--- src/rtl/uop_queue.sv ---
// ============================================================================
// Module   : uop_queue
// Purpose  : Queue of fetched instruction pairs between fetch and decode.
//            The FIFO holds up to DEPTH pairs behind a registered output
//            stage. A pair is pushed when prev_valid=1 and stalled=0, and
//            popped when valid=1 and next_stalled=0. The clear input flushes
//            the queue. The reset input has priority over everything else.
// Config   : UOP_QUEUE_BYPASS_EN - when defined, a pair pushed into an empty
//            queue goes straight into a loadable output register. This gives
//            1-cycle latency instead of 2.
// Ports    : clk, reset (sync, active-high), clear (flush)
//            prev_valid, instruction_1, instruction_2   - upstream pair
//            stalled                                    - upstream back-pressure
//            next_stalled                               - downstream back-pressure
//            valid, out_instruction_1, out_instruction_2 - output pair
//            count                                      - pairs held in FIFO
// Revision : 1.0 - initial release
// ============================================================================
`default_nettype none

package uop_queue_pkg;
  typedef struct packed {
    logic [31:0] instruction;
    logic [3:0]  branch_tag;
  } fetched_instruction;
endpackage

module uop_queue
  import uop_queue_pkg::*;
#(
  parameter int DEPTH = 4
) (
  input  logic                     clk,
  input  logic                     reset,
  input  logic                     clear,
  input  logic                     prev_valid,
  input  fetched_instruction       instruction_1,
  input  fetched_instruction       instruction_2,
  output logic                     stalled,
  input  logic                     next_stalled,
  output logic                     valid,
  output fetched_instruction       out_instruction_1,
  output fetched_instruction       out_instruction_2,
  output logic [$clog2(DEPTH):0]   count
);

  localparam int              AW         = $clog2(DEPTH);
  localparam int              CW         = AW + 1;
  localparam logic [CW-1:0]   FULL_COUNT = CW'(DEPTH);

  fetched_instruction mem_1 [DEPTH];
  fetched_instruction mem_2 [DEPTH];

  logic [AW-1:0] rd_ptr;
  logic [AW-1:0] wr_ptr;

  logic push;
  logic pop;
  logic loadable;
  logic fifo_rd;
  logic fifo_wr;
  logic bypass;

  assign stalled  = (count == FULL_COUNT);
  assign push     = prev_valid & ~stalled;
  assign pop      = valid & ~next_stalled;
  // The output register can take a new pair when it is empty or being drained.
  assign loadable = ~valid | pop;
  assign fifo_rd  = loadable & (count != '0);

`ifdef UOP_QUEUE_BYPASS_EN
  // An empty FIFO with a loadable output lets the incoming pair skip storage.
  assign bypass = loadable & (count == '0) & push;
`else
  assign bypass = 1'b0;
`endif

  assign fifo_wr = push & ~bypass;

  // Control state: pointers, occupancy and output valid
  always_ff @(posedge clk) begin
    if (reset) begin
      valid  <= 1'b0;
      count  <= '0;
      rd_ptr <= '0;
      wr_ptr <= '0;
    end else if (clear) begin
      valid  <= 1'b0;
      count  <= '0;
      rd_ptr <= '0;
      wr_ptr <= '0;
    end else begin
      // Power-of-two depth: pointers wrap naturally at their width.
      if (fifo_wr) wr_ptr <= wr_ptr + 1'b1;
      if (fifo_rd) rd_ptr <= rd_ptr + 1'b1;

      case ({fifo_wr, fifo_rd})
        2'b10:   count <= count + 1'b1;
        2'b01:   count <= count - 1'b1;
        default: count <= count;
      endcase

      if (loadable) valid <= fifo_rd | bypass;
    end
  end

  // Datapath: storage and output register are left uninitialised. Their
  // contents only matter when qualified by count/valid. While count is
  // non-zero and below DEPTH, the read and write slots are always distinct.
  always_ff @(posedge clk) begin
    if (fifo_wr) begin
      mem_1[wr_ptr] <= instruction_1;
      mem_2[wr_ptr] <= instruction_2;
    end
    if (fifo_rd) begin
      out_instruction_1 <= mem_1[rd_ptr];
      out_instruction_2 <= mem_2[rd_ptr];
    end else if (bypass) begin
      out_instruction_1 <= instruction_1;
      out_instruction_2 <= instruction_2;
    end
  end

endmodule

`default_nettype wire

--- config.mk ---
export PLATFORM = asap7
export DESIGN_NAME = uop_queue
export DESIGN_NICKNAME = d
export VERILOG_FILES = /design/src/rtl/uop_queue.sv
export SDC_FILE = /design/constraint.sdc
export NUM_CORES = 1
export LEC_CHECK = 0
export ABC_AREA = 0
export BUFFER_PORTS_ARGS = -buffer_cell BUFx4_ASAP7_75t_R
export CAP_MARGIN = 20
export CORE_ASPECT_RATIO = 1.1
export CORE_UTILIZATION = 25
export CORNER = BC
export CTS_CLUSTER_DIAMETER = 50
export CTS_CLUSTER_SIZE = 14
export DETAILED_ROUTE_END_ITERATION = 10
export HOLD_SLACK_MARGIN = 6.0
export PLACE_DENSITY = 0.52
export SYNTH_ARGS = -nofsm -noshare
export SYNTH_HDL_FRONTEND = slang
export SYNTH_SLANG_ARGS = --single-unit
--- constraint.sdc ---
# times in ps, capacitances in fF
create_clock -name clk -period 200 [get_ports clk]
set_clock_uncertainty 15 [all_clocks]
set_input_delay 20 -clock clk [delete_from_list [all_inputs] [get_ports clk]]
set_output_delay 20 -clock clk [all_outputs]
set_load 2 [all_outputs]
==> key figures, run 1 <==
Worst setup path
  • Buffers plus inverters on the worst setup path: 3
  • Reg-to-reg endpoint: mem_1[1][31]
  • CP startpoint kind: flip-flop
  • Flop-to-flop setup slack: -22 ps
  • Arrival time worst endpoint: 270 ps
  • Worst path max stage delay: 43 ps
  • Worst Reg-to-Reg Cells: 7
  • FF-to-FF Start: count[1]
  • Worst Setup End Kind: flip-flop
  • CP delay by family, top: compound AO/OA/AOI/OAI gates
  • Worst EP required: 248 ps
  • Worst Path Max Fanout: 22
  • Crit Path Category: flip-flop to flip-flop
  • Crit-path cells: NAND2x2 > BUFx6f > BUFx3 > OA211x2 > AND2x6 > BUFx12f > AO21x1
  • Crit path max-delay cell type: DFFHQNx1

Floorplan
  • Die area: 0.00106 mm²
  • Starting density of the core: 25.2%
  • Ports: 154
  • Area of the core: 929 µm²
  • Cell row count: 118
  • DIE HEIGHT: 34.1 µm
  • Chip width: 31.2 µm

Synth
  • Synth area leaders: DFFHQNx1, AO21x1, OA211x2, AOI21x1, NOR2x1
  • Library cells used by synthesis: 24
  • Synth warn: 1
  • Syn nets: 1866
  • Post-synthesis sequential element count: 368
  • Mean Syn Cell Area: 0.131 µm²
  • Mapped Cells: 1789
  • Top cell type's share of synthesized area: 45.8%
  • Post-Syn Area: 234 µm²
  • Cell taking the most area after synthesis: DFFHQNx1
  • Register area share after synthesis: 45.8%

Drt
  • Top sig layer: M5
  • Final ANT Viol Nets: 0
  • # DRC: 0
  • M4 Routed Length: 426 µm
  • Vias: 17900
  • Post-Route WL: 6260 µm
  • DR pass1 iterations: 4
  • Via density: 6.54
  • M2 Wirelength: 2660 µm
  • WL M3: 3040 µm
  • Wire length per cell: 2.29 µm
  • DR iter-0 viols: 353

Final layout
  • Diode count: 0
  • Proportion of layout cells with a drive suffix above 1: 46.9%
  • Design Area, Final: 317 µm²
  • Nets: 2498
  • Synth-to-Final Area Change: 35.1%

CTS
  • Clk Latency, worst-skew pair: 77 ps
  • Root buf cell: BUFx8
  • CTS tree: built
  • Clock slew at the register clock pins of the worst setup and hold paths: 11 ps
  • CTS Buf Count: 30
  • Max H-tree Level: 1
  • CTS sink cnt: 368
  • Longest Clk Path Bufs: 3

STA
  • Final setup fails: 284
  • Setup ws final: -21.6 ps
  • Setup TNS Final: -2931 ps
  • Final cycle utilization of the critical path: 111%
  • Final hold vios: 0
  • Max Fclk: 4510 MHz
  • Worst slew margin: 47.7%
  • Actual slew at the worst max-slew pin: 167 ps
  • RSZ-0062 raised after global routing: yes
  • Final Slew Violations: 0
  • Final Critical Period: 222 ps

Worst hold path
  • Worst min-delay path category: primary input to flip-flop
  • Worst hold stages: 7
  • Hold wc startpoint: instruction_2[21]
  • Hold endpoint: mem_2[1][21]

Place
  • Port-buffer cells: 153
  • Placed cell areas: 258 µm²
  • RD Place Congestion: 0.531
  • DP HPWL: 3760 µm

Status
  • Failing checks: setup timing
  • Outcome: finished with violations

Global routing
  • Largest net degree at the start of global routing: 72
  • Remaining Overflow, GRT: 0
  • Vias in the first global route: 16500
  • Global Route Usage Sum: 6.44%
  • First-pass GRT wire length: 8810 µm

Power
  • Power Total: 8.99 mW
  • Leak: 208 nW
  • Worst vdd ir: 10.0 mV
  • Pwr dens: 28400 mW/mm²

Run
  • Max cap viols: 0
-- state kept, by name (all words and copies together) (netlist names) --
name / count
mem_2: 144
mem_1: 144
count: 3
valid: 1
rd_ptr: 2
wr_ptr: 2
out_instruction_1: 36
out_instruction_2: 36
-- cells by family (layout without fill, tap and decap cells) --
| logic type | Yosys count | count (layout) | synth area share [%] |
|---|---|---|---|
| AOI/OAI and AO/OA | 668 | 668 | 29.6 |
| xor gates and xnor gates | 2 | 2 | 0.137 |
| buffers and inverters | 372 | 1014 | 10.2 |
| DFF | 368 | 368 | 45.8 |
| and+or+nand+nor | 379 | 382 | 14.3 |
-- synthesized netlist by cell type --
master	instances
NAND3x1	1
NAND2x2	1
BUFx3	49
BUFx2	73
NOR2x1	149
AO21x1	221
BUFx6f	16
AND4x1	1
OA211x2	152
AND2x2	5
OAI21x1	2
AO21x2	70
OR4x1	1
AOI21x1	144
XNOR2x2	2
NAND2x1	144
INVx1	226
OA21x2	78
DFFHQNx1	368
OA22x2	1
OR3x1	74
BUFx12f	8
AND3x1	2
AND2x6	1
-- how the worst max path moves through the flow --
stage               startpoint      endpoint  cells past startpoint
floorplan             count[1]   mem_1[2][0]                      6
global placement     wr_ptr[0]   mem_1[0][6]                      6
detailed placement   wr_ptr[0]   mem_1[0][8]                      6
CTS                   count[0]       stalled                      4
global route          count[1]  mem_1[1][31]                      7
finish                count[1]  mem_1[1][31]                      7
-- repair_timing --
action,in CTS,in global routing
pin swaps,29,39
endpoints found under the hold margin,300,0
endpoints found under the setup margin,10,252
hold buffers,413,0
gates resized for setup,22,181
setup buffers,10,35
cloned,0,35
-- power by group --
group | internal [mW] | total, mW | switching [mW]
clock | 1.45 | 2.52 | 1.08
sequential | 3.77 | 4.19 | 0.420
combinational | 1.40 | 2.28 | 0.884
total | 6.62 | 8.99 | 2.38
-- cell type report --
| class | count | area (µm²) |
|---|---|---|
| Clock buffer | 44 | 10.5 |
| Sequential cell | 368 | 107 |
| Clock inverter | 1 | 0.146 |
| Inverter | 226 | 10.0 |
| Timing Repair Buffer | 743 | 74.4 |
| Tap cell | 296 | 8.63 |
| Multi-Input combinational cell | 1052 | 106 |
| Fill cell | 4348 | 612 |
-- placed cells by master (no fill, tap or decap), drive strengths merged --
master and instances:
INV 227, AND2 9, AND3 2, NAND2 145, OA22 1, XNOR2 2
OR4 1, AOI21 144, OA21 78, NAND3 1, OR3 74, NOR2 149
OA211 152, AND4 1, OAI21 2, DFFHQN 368, AO21 291, BUF 787
-- through the flow --
stage	util [%]	setup slack [ps]	hold slack, ps	std cells
3_5_place_dp	27.7	-2.20	28.4	2196
2_1_floorplan	-	5.34	8.58	1789
3_3_place_gp	27.7	-1.20	28.4	2196
5_1_grt	34.1	-29.0	7.31	2730
4_1_cts	32.3	-14.3	6.01	2664
6_report	34.1	-21.6	8.98	2730
-- tightest hold or removal path, delay by kind of cell --
| kind | cells | cell delay [ps] |
|---|---|---|
| buffers and inverters | 6 | 78 |
| AO/OA/AOI/OAI | 1 | 14 |
-- per-layer routing --
layer  vias to the layer above  global-route usage [%]
M1                        7174                       -
M5                           0                    1.05
M7                           -                       0
M4                         120                    1.40
M2                        9864                    15.2
M3                         706                    13.5
M6                           0                       0
(Power assumes the default switching activity.)
==> inputs of run 2 (changes only) <==
--- a/config.mk
+++ b/config.mk
@@ -6,9 +6,8 @@
 export NUM_CORES = 1
 export LEC_CHECK = 0
 export ABC_AREA = 0
-export BUFFER_PORTS_ARGS = -buffer_cell BUFx4_ASAP7_75t_R
+export BUFFER_PORTS_ARGS = -buffer_cell BUFx2_ASAP7_75t_R
 export CAP_MARGIN = 20
-export CORE_ASPECT_RATIO = 1.1
 export CORE_UTILIZATION = 25
 export CORNER = BC
 export CTS_CLUSTER_DIAMETER = 50
==> key figures, run 2 (synthesized netlist as in run 1, its figures left out) <==
Floorplan
  • Ports: 154 (unchanged)
  • Area of the core: 933 µm² (was 929 µm²)
  • DIE HEIGHT: 32.6 µm (was 34.1 µm)
  • Starting density of the core: 25.1% (was 25.2%)
  • Chip width: 32.6 µm (was 31.2 µm)
  • Cell row count: 113 (was 118)
  • Die area: 0.00106 mm² (about the same)

Worst setup path
  • CP startpoint kind: flip-flop (unchanged)
  • Worst Setup End Kind: flip-flop (unchanged)
  • Arrival time worst endpoint: 274 ps (was 270 ps)
  • Worst Path Max Fanout: 26 (was 22)
  • FF-to-FF Start: count[2] (was count[1])
  • Worst EP required: 253 ps (was 248 ps)
  • Flop-to-flop setup slack: -21 ps (was -22 ps)
  • Crit Path Category: flip-flop to flip-flop (unchanged)
  • Reg-to-reg endpoint: mem_1[1][5] (was mem_1[1][31])
  • Worst Reg-to-Reg Cells: 6 (was 7)

STA
  • Final hold vios: 0 (unchanged)
  • Final Critical Period: 221 ps (was 222 ps)
  • RSZ-0062 raised after global routing: yes (unchanged)
  • Worst slew margin: 62.9% (was 47.7%)
  • Final Slew Violations: 0 (unchanged)
  • Actual slew at the worst max-slew pin: 119 ps (was 167 ps)
  • Final setup fails: 195 (was 284)
  • Max Fclk: 4520 MHz (was 4510 MHz)
  • Setup ws final: -21.3 ps (was -21.6 ps)
  • Final cycle utilization of the critical path: 111% (about the same)

CTS
  • Longest Clk Path Bufs: 3 (unchanged)
  • Max H-tree Level: 1 (unchanged)
  • Clock slew at the register clock pins of the worst setup and hold paths: 12 ps (was 11 ps)
  • Root buf cell: BUFx8 (unchanged)
  • CTS tree: built (unchanged)
  • CTS sink cnt: 368 (unchanged)
  • CTS Buf Count: 30 (unchanged)
  • Clk Latency, worst-skew pair: 76 ps (was 77 ps)

Drt
  • Final ANT Viol Nets: 0 (unchanged)
  • DR pass1 iterations: 4 (unchanged)
  • Wire length per cell: 2.20 µm (was 2.29 µm)
  • Post-Route WL: 6040 µm (was 6260 µm)
  • WL M3: 2950 µm (was 3040 µm)
  • # DRC: 0 (unchanged)
  • Via density: 6.45 (was 6.54)
  • M2 Wirelength: 2620 µm (was 2660 µm)
  • DR iter-0 viols: 287 (was 353)
  • M4 Routed Length: 325 µm (was 426 µm)
  • Vias: 17700 (was 17900)

Global routing
  • Vias in the first global route: 16500 (about the same)
  • Global Route Usage Sum: 6.37% (was 6.44%)
  • Remaining Overflow, GRT: 0 (unchanged)
  • Largest net degree at the start of global routing: 61 (was 72)
  • First-pass GRT wire length: 8810 µm (about the same)

Final layout
  • Commonest non-fill, non-tap cell in the layout: BUFx2 (unchanged)
  • Fillers: 4318 (was 4348)
  • Multi-input gate area in the final layout: 104 µm² (was 106 µm²)
  • Proportion of layout cells with a drive suffix above 1: 46.6% (was 46.9%)
  • Synth-to-Final Area Change: 32.9% (was 35.1%)
  • Register area: 107 µm² (about the same)
  • Most frequent cells in the layout: BUFx2, DFFHQNx1, INVx1 (unchanged)
  • Largest regs: mem_1 x144, mem_2 x144 (unchanged)
  • Nets: 2530 (was 2498)
  • Diode count: 0 (unchanged)
  • Final Instance Count excl. Fillers: 2747 (was 2730)
  • Fin util: 33.4% (was 34.1%)

Status
  • Outcome: finished with violations (unchanged)
  • Failing checks: setup timing (unchanged)

Worst hold path
  • Hold endpoint: count[0] (was mem_2[1][21])
  • Worst hold stages: 7 (unchanged)
  • Worst min-delay path category: primary input to flip-flop (unchanged)
  • Hold wc startpoint: prev_valid (was instruction_2[21])

Run
  • Max cap viols: 0 (unchanged)

Power
  • Pwr dens: 28300 mW/mm² (was 28400 mW/mm²)
  • Leak: 206 nW (was 208 nW)
  • Worst vdd ir: 11.8 mV (was 10.0 mV)

Place
  • RD Place Congestion: 0.525 (was 0.531)
  • DP HPWL: 3810 µm (was 3760 µm)
  • Port-buffer cells: 153 (unchanged)
  • DP Cell Count: 2185 (was 2196)
-- run 2: final cells by class --
type                       instances  area share [%]
timing repair buffer             776            22.9
multi-input combinational       1051            33.4
clock buffer                      42            3.31
inverter                         226            3.23
tap                              283            2.65
sequential                       368            34.5
clock inverter                     1          0.0468
-- run 2: worst max-delay path by stage --
| stage | start | endpoint | slack [ps] | cells past startpoint |
|---|---|---|---|---|
| final | count[2] | mem_1[1][5] | -21 | 6 |
| after global routing | count[2] | mem_1[1][5] | -23 | 6 |
| after CTS | count[1] | stalled | -13 | 4 |
| after detailed placement | count[2] | out_instruction_1[9] | -3 | 6 |
| after global placement | rd_ptr[1] | out_instruction_2[14] | -4 | 5 |
| after floorplan | count[1] | mem_1[2][0] | 5 | 6 |
-- run 2: timing repair --
action                                  in CTS  in global routing
hold buffers                               449                 17
resized for setup                           29                101
hold endpoints to repair                   320                 15
pin swaps                                    3                 46
gates cloned                                 0                 18
endpoints found under the setup margin      20                295
setup buffers                               12                 25
-- run 2: layer usage --
| layer | vias to the layer above | GRT usage, % | share of wire, % |
|---|---|---|---|
| M7 | - | 0 | 0 |
| M1 | 7235 | - | - |
| M2 | 9715 | 15.4 | 43 |
| M5 | 0 | 0.984 | 2.2 |
| M4 | 118 | 1.20 | 5.4 |
| M3 | 643 | 13.2 | 49 |
| M6 | 0 | 0 | 0 |
-- run 2: power by group --
part	switching (mW)	total [mW]	internal, mW	leakage (nW)
logic	0.869	2.13	1.26	141
clock network	1.07	2.51	1.43	10.2
registers	0.414	4.18	3.77	54.3
-- run 2: worst max-delay path: stages (launching register included) --
cell	delay [ps]
DFFHQNx2	44
BUFx3	20
BUFx6f	14
OA211x2	33
AND2x4	22
BUFx10	19
AO21x1	24
-- run 2: metrics by stage --
| stage | cell area, µm² | hold slack (ps) | power (mW) | setup TNS (ps) | setup slack [ps] |
|---|---|---|---|---|---|
| 2_1_floorplan | 234 | 8.58 | 5.74 | 0 | 5.34 |
| 3_3_place_gp | 254 | 25.0 | 6.14 | -14.7 | -3.65 |
| 3_5_place_dp | 254 | 25.0 | 6.16 | -21.3 | -2.60 |
| 4_1_cts | 299 | -41.6 | 8.84 | -129 | -12.7 |
| 5_1_grt | 311 | 7.63 | 9.10 | -2345 | -22.8 |
| 6_report | 311 | 10.6 | 8.82 | -1204 | -21.3 |
==> inputs of run 3 (changes only) <==
--- a/config.mk
+++ b/config.mk
@@ -14,7 +14,7 @@
 export CTS_CLUSTER_SIZE = 14
 export DETAILED_ROUTE_END_ITERATION = 10
 export HOLD_SLACK_MARGIN = 6.0
-export PLACE_DENSITY = 0.52
+export PLACE_DENSITY = 0.42
 export SYNTH_ARGS = -nofsm -noshare
 export SYNTH_HDL_FRONTEND = slang
 export SYNTH_SLANG_ARGS = --single-unit
==> key figures, run 3 (synthesized netlist as in run 1, its figures left out) <==
Status
  • Outcome: finished with violations (unchanged)
  • Failing checks: setup timing (unchanged)

CTS
  • Clk Latency, worst-skew pair: 77 ps (was 76 ps)
  • Max H-tree Level: 1 (unchanged)
  • Longest Clk Path Bufs: 3 (unchanged)
  • Root buf cell: BUFx8 (unchanged)
  • CTS Buf Count: 30 (unchanged)
  • CTS sink cnt: 368 (unchanged)
  • CTS tree: built (unchanged)
  • Clock slew at the register clock pins of the worst setup and hold paths: 12 ps (about the same)

STA
  • Setup TNS Final: -2595 ps (was -1204 ps)
  • Final hold vios: 0 (unchanged)
  • Actual slew at the worst max-slew pin: 144 ps (was 119 ps)
  • Worst slew margin: 55.0% (was 62.9%)
  • Final Critical Period: 216 ps (was 221 ps)
  • Final cycle utilization of the critical path: 108% (was 111%)
  • Setup ws final: -16.4 ps (was -21.3 ps)
  • Final setup fails: 320 (was 195)
  • RSZ-0062 raised after global routing: yes (unchanged)
  • Max Fclk: 4620 MHz (was 4520 MHz)
  • Final Slew Violations: 0 (unchanged)

Final layout
  • Design Area, Final: 321 µm² (was 311 µm²)
  • Most frequent cells in the layout: BUFx2, DFFHQNx1, INVx1 (unchanged)
  • Diode count: 0 (unchanged)
  • Multi-input gate area in the final layout: 108 µm² (was 104 µm²)
  • Register area: 107 µm² (about the same)
  • Commonest non-fill, non-tap cell in the layout: BUFx2 (unchanged)
  • Final Instance Count excl. Fillers: 2766 (was 2747)
  • Proportion of layout cells with a drive suffix above 1: 49.5% (was 46.6%)
  • Largest regs: mem_1 x144, mem_2 x144 (unchanged)
  • Fin util: 34.4% (was 33.4%)
  • Nets: 2548 (was 2530)
  • Synth-to-Final Area Change: 37.1% (was 32.9%)
  • Fillers: 4458 (was 4318)

Worst setup path
  • Crit Path Category: flip-flop to flip-flop (unchanged)
  • Worst Reg-to-Reg Cells: 8 (was 6)
  • Worst path max stage delay: 50 ps (was 44 ps)
  • FF-to-FF Start: count[0] (was count[2])
  • Crit-path cells: NAND2x2 > BUFx6f > OA211x2 > BUFx6f > BUFx6f > BUFx12f > NOR2x1 > AO21x1 (was BUFx3 > BUFx6f > OA211x2 > AND2x4 > BUFx10 > AO21x1)
  • CP most frequent cell: BUFx6f
  • CP startpoint kind: flip-flop (unchanged)
  • Critical Path End: mem_1[0][29] (was mem_1[1][5])
  • CP Launch Point: count[0] (was count[2])
  • Crit path max-delay cell type: DFFHQNx2 (unchanged)
  • Arrival time worst endpoint: 269 ps (was 274 ps)
  • Worst Setup End Kind: flip-flop (unchanged)
  • Reg-to-reg endpoint: mem_1[0][29] (was mem_1[1][5])
  • Flop-to-flop setup slack: -16 ps (was -21 ps)
  • Worst EP required: 253 ps (about the same)
  • Worst Path Max Fanout: 10 (was 26)

Worst hold path
  • Hold wc startpoint: clear (was prev_valid)
  • Worst min-delay path category: primary input to flip-flop (unchanged)

Drt
  • Post-Route WL: 6720 µm (was 6040 µm)
  • Wire length per cell: 2.43 µm (was 2.20 µm)
  • DR pass1 iterations: 4 (unchanged)
  • M4 Routed Length: 312 µm (was 325 µm)
  • # DRC: 0 (unchanged)
  • DR iter-0 viols: 317 (was 287)
  • Top sig layer: M5 (unchanged)
  • WL M3: 3290 µm (was 2950 µm)
  • Final ANT Viol Nets: 0 (unchanged)
  • M2 Wirelength: 2950 µm (was 2620 µm)
  • Via density: 6.60 (was 6.45)
  • Vias: 18300 (was 17700)

Floorplan
  • Die area: 0.00106 mm² (unchanged)
  • Cell row count: 113 (unchanged)
  • Area of the core: 933 µm² (unchanged)
  • Starting density of the core: 25.1% (unchanged)
  • Chip width: 32.6 µm (unchanged)
  • DIE HEIGHT: 32.6 µm (unchanged)
  • Ports: 154 (unchanged)

Place
  • Placed cell areas: 254 µm² (about the same)
  • DP HPWL: 3970 µm (was 3810 µm)
  • DP Cell Count: 2190 (was 2185)
  • Port-buffer cells: 153 (unchanged)
  • RD Place Congestion: 0.524 (was 0.525)

Power
  • Worst vdd ir: 9.58 mV (was 11.8 mV)
  • Leak: 216 nW (was 206 nW)
  • Pwr dens: 27800 mW/mm² (was 28300 mW/mm²)

Global routing
  • First-pass GRT wire length: 9350 µm (was 8810 µm)
  • Vias in the first global route: 16800 (was 16500)
  • Remaining Overflow, GRT: 0 (unchanged)
  • Largest net degree at the start of global routing: 49 (was 61)
  • Global Route Usage Sum: 6.86% (was 6.37%)

Run
  • Max cap viols: 0 (unchanged)
==> run 3: layer usage <==
metal | GRT usage, % | vias to the layer above
M1 | - | 7272
M3 | 14.2 | 615
M6 | 0 | 0
M7 | 0 | -
M4 | 1.22 | 126
M2 | 16.6 | 10200
M5 | 1.20 | 0
==> run 3: cell type report <==
| type | instances | share of cell area, % |
|---|---|---|
| sequential | 368 | 33.5 |
| clock buffer | 43 | 3.23 |
| tap | 283 | 2.57 |
| timing repair buffer | 794 | 24.1 |
| clock inverter | 1 | 0.0454 |
| inverter | 226 | 3.12 |
| multi-input combinational | 1051 | 33.5 |
==> run 3: what timing repair did <==
action | CTS | global route
gates resized for setup | 43 | 237
endpoints found under the setup margin | 53 | 342
hold endpoints to repair | 312 | 3
setup buffers | 12 | 27
pin swaps | 5 | 62
gates cloned | 4 | 39
hold buffers | 451 | 1
==> run 3: critical path, delay by kind of cell, from the launching register on <==
kind                   cells  cell delay, ps
buffers and inverters      4              67
AO/OA/AOI/OAI              2              44
AND/OR/NAND/NOR            2              21
flip-flops                 1              50
==> run 3: per-stage QoR <==
stage	hold slack (ps)	power, mW	setup WS [ps]
2_1_floorplan	8.58	5.74	5.34
3_5_place_dp	25.2	6.17	-5.84
6_report	8.52	8.94	-16.4
4_1_cts	-5.74	8.88	-10.6
5_1_grt	6.57	9.23	-20.0
3_3_place_gp	25.1	6.15	-3.24
==> run 3: worst min path at each step <==
stage              endpoint  cells after the start  slack [ps]
2_1_floorplan  mem_1[0][35]                      1           9
3_3_place_gp    mem_2[1][7]                      2          25
3_5_place_dp    mem_2[3][6]                      2          25
4_1_cts            count[1]                      6          -6
5_1_grt           wr_ptr[0]                      7           7
6_report          wr_ptr[0]                      7           9
==> run 3: report_power, final <==
group / total (mW) / internal (mW) / switching [mW]
sequential: 4.20 / 3.77 / 0.431
clock: 2.54 / 1.44 / 1.10
combinational: 2.20 / 1.31 / 0.891
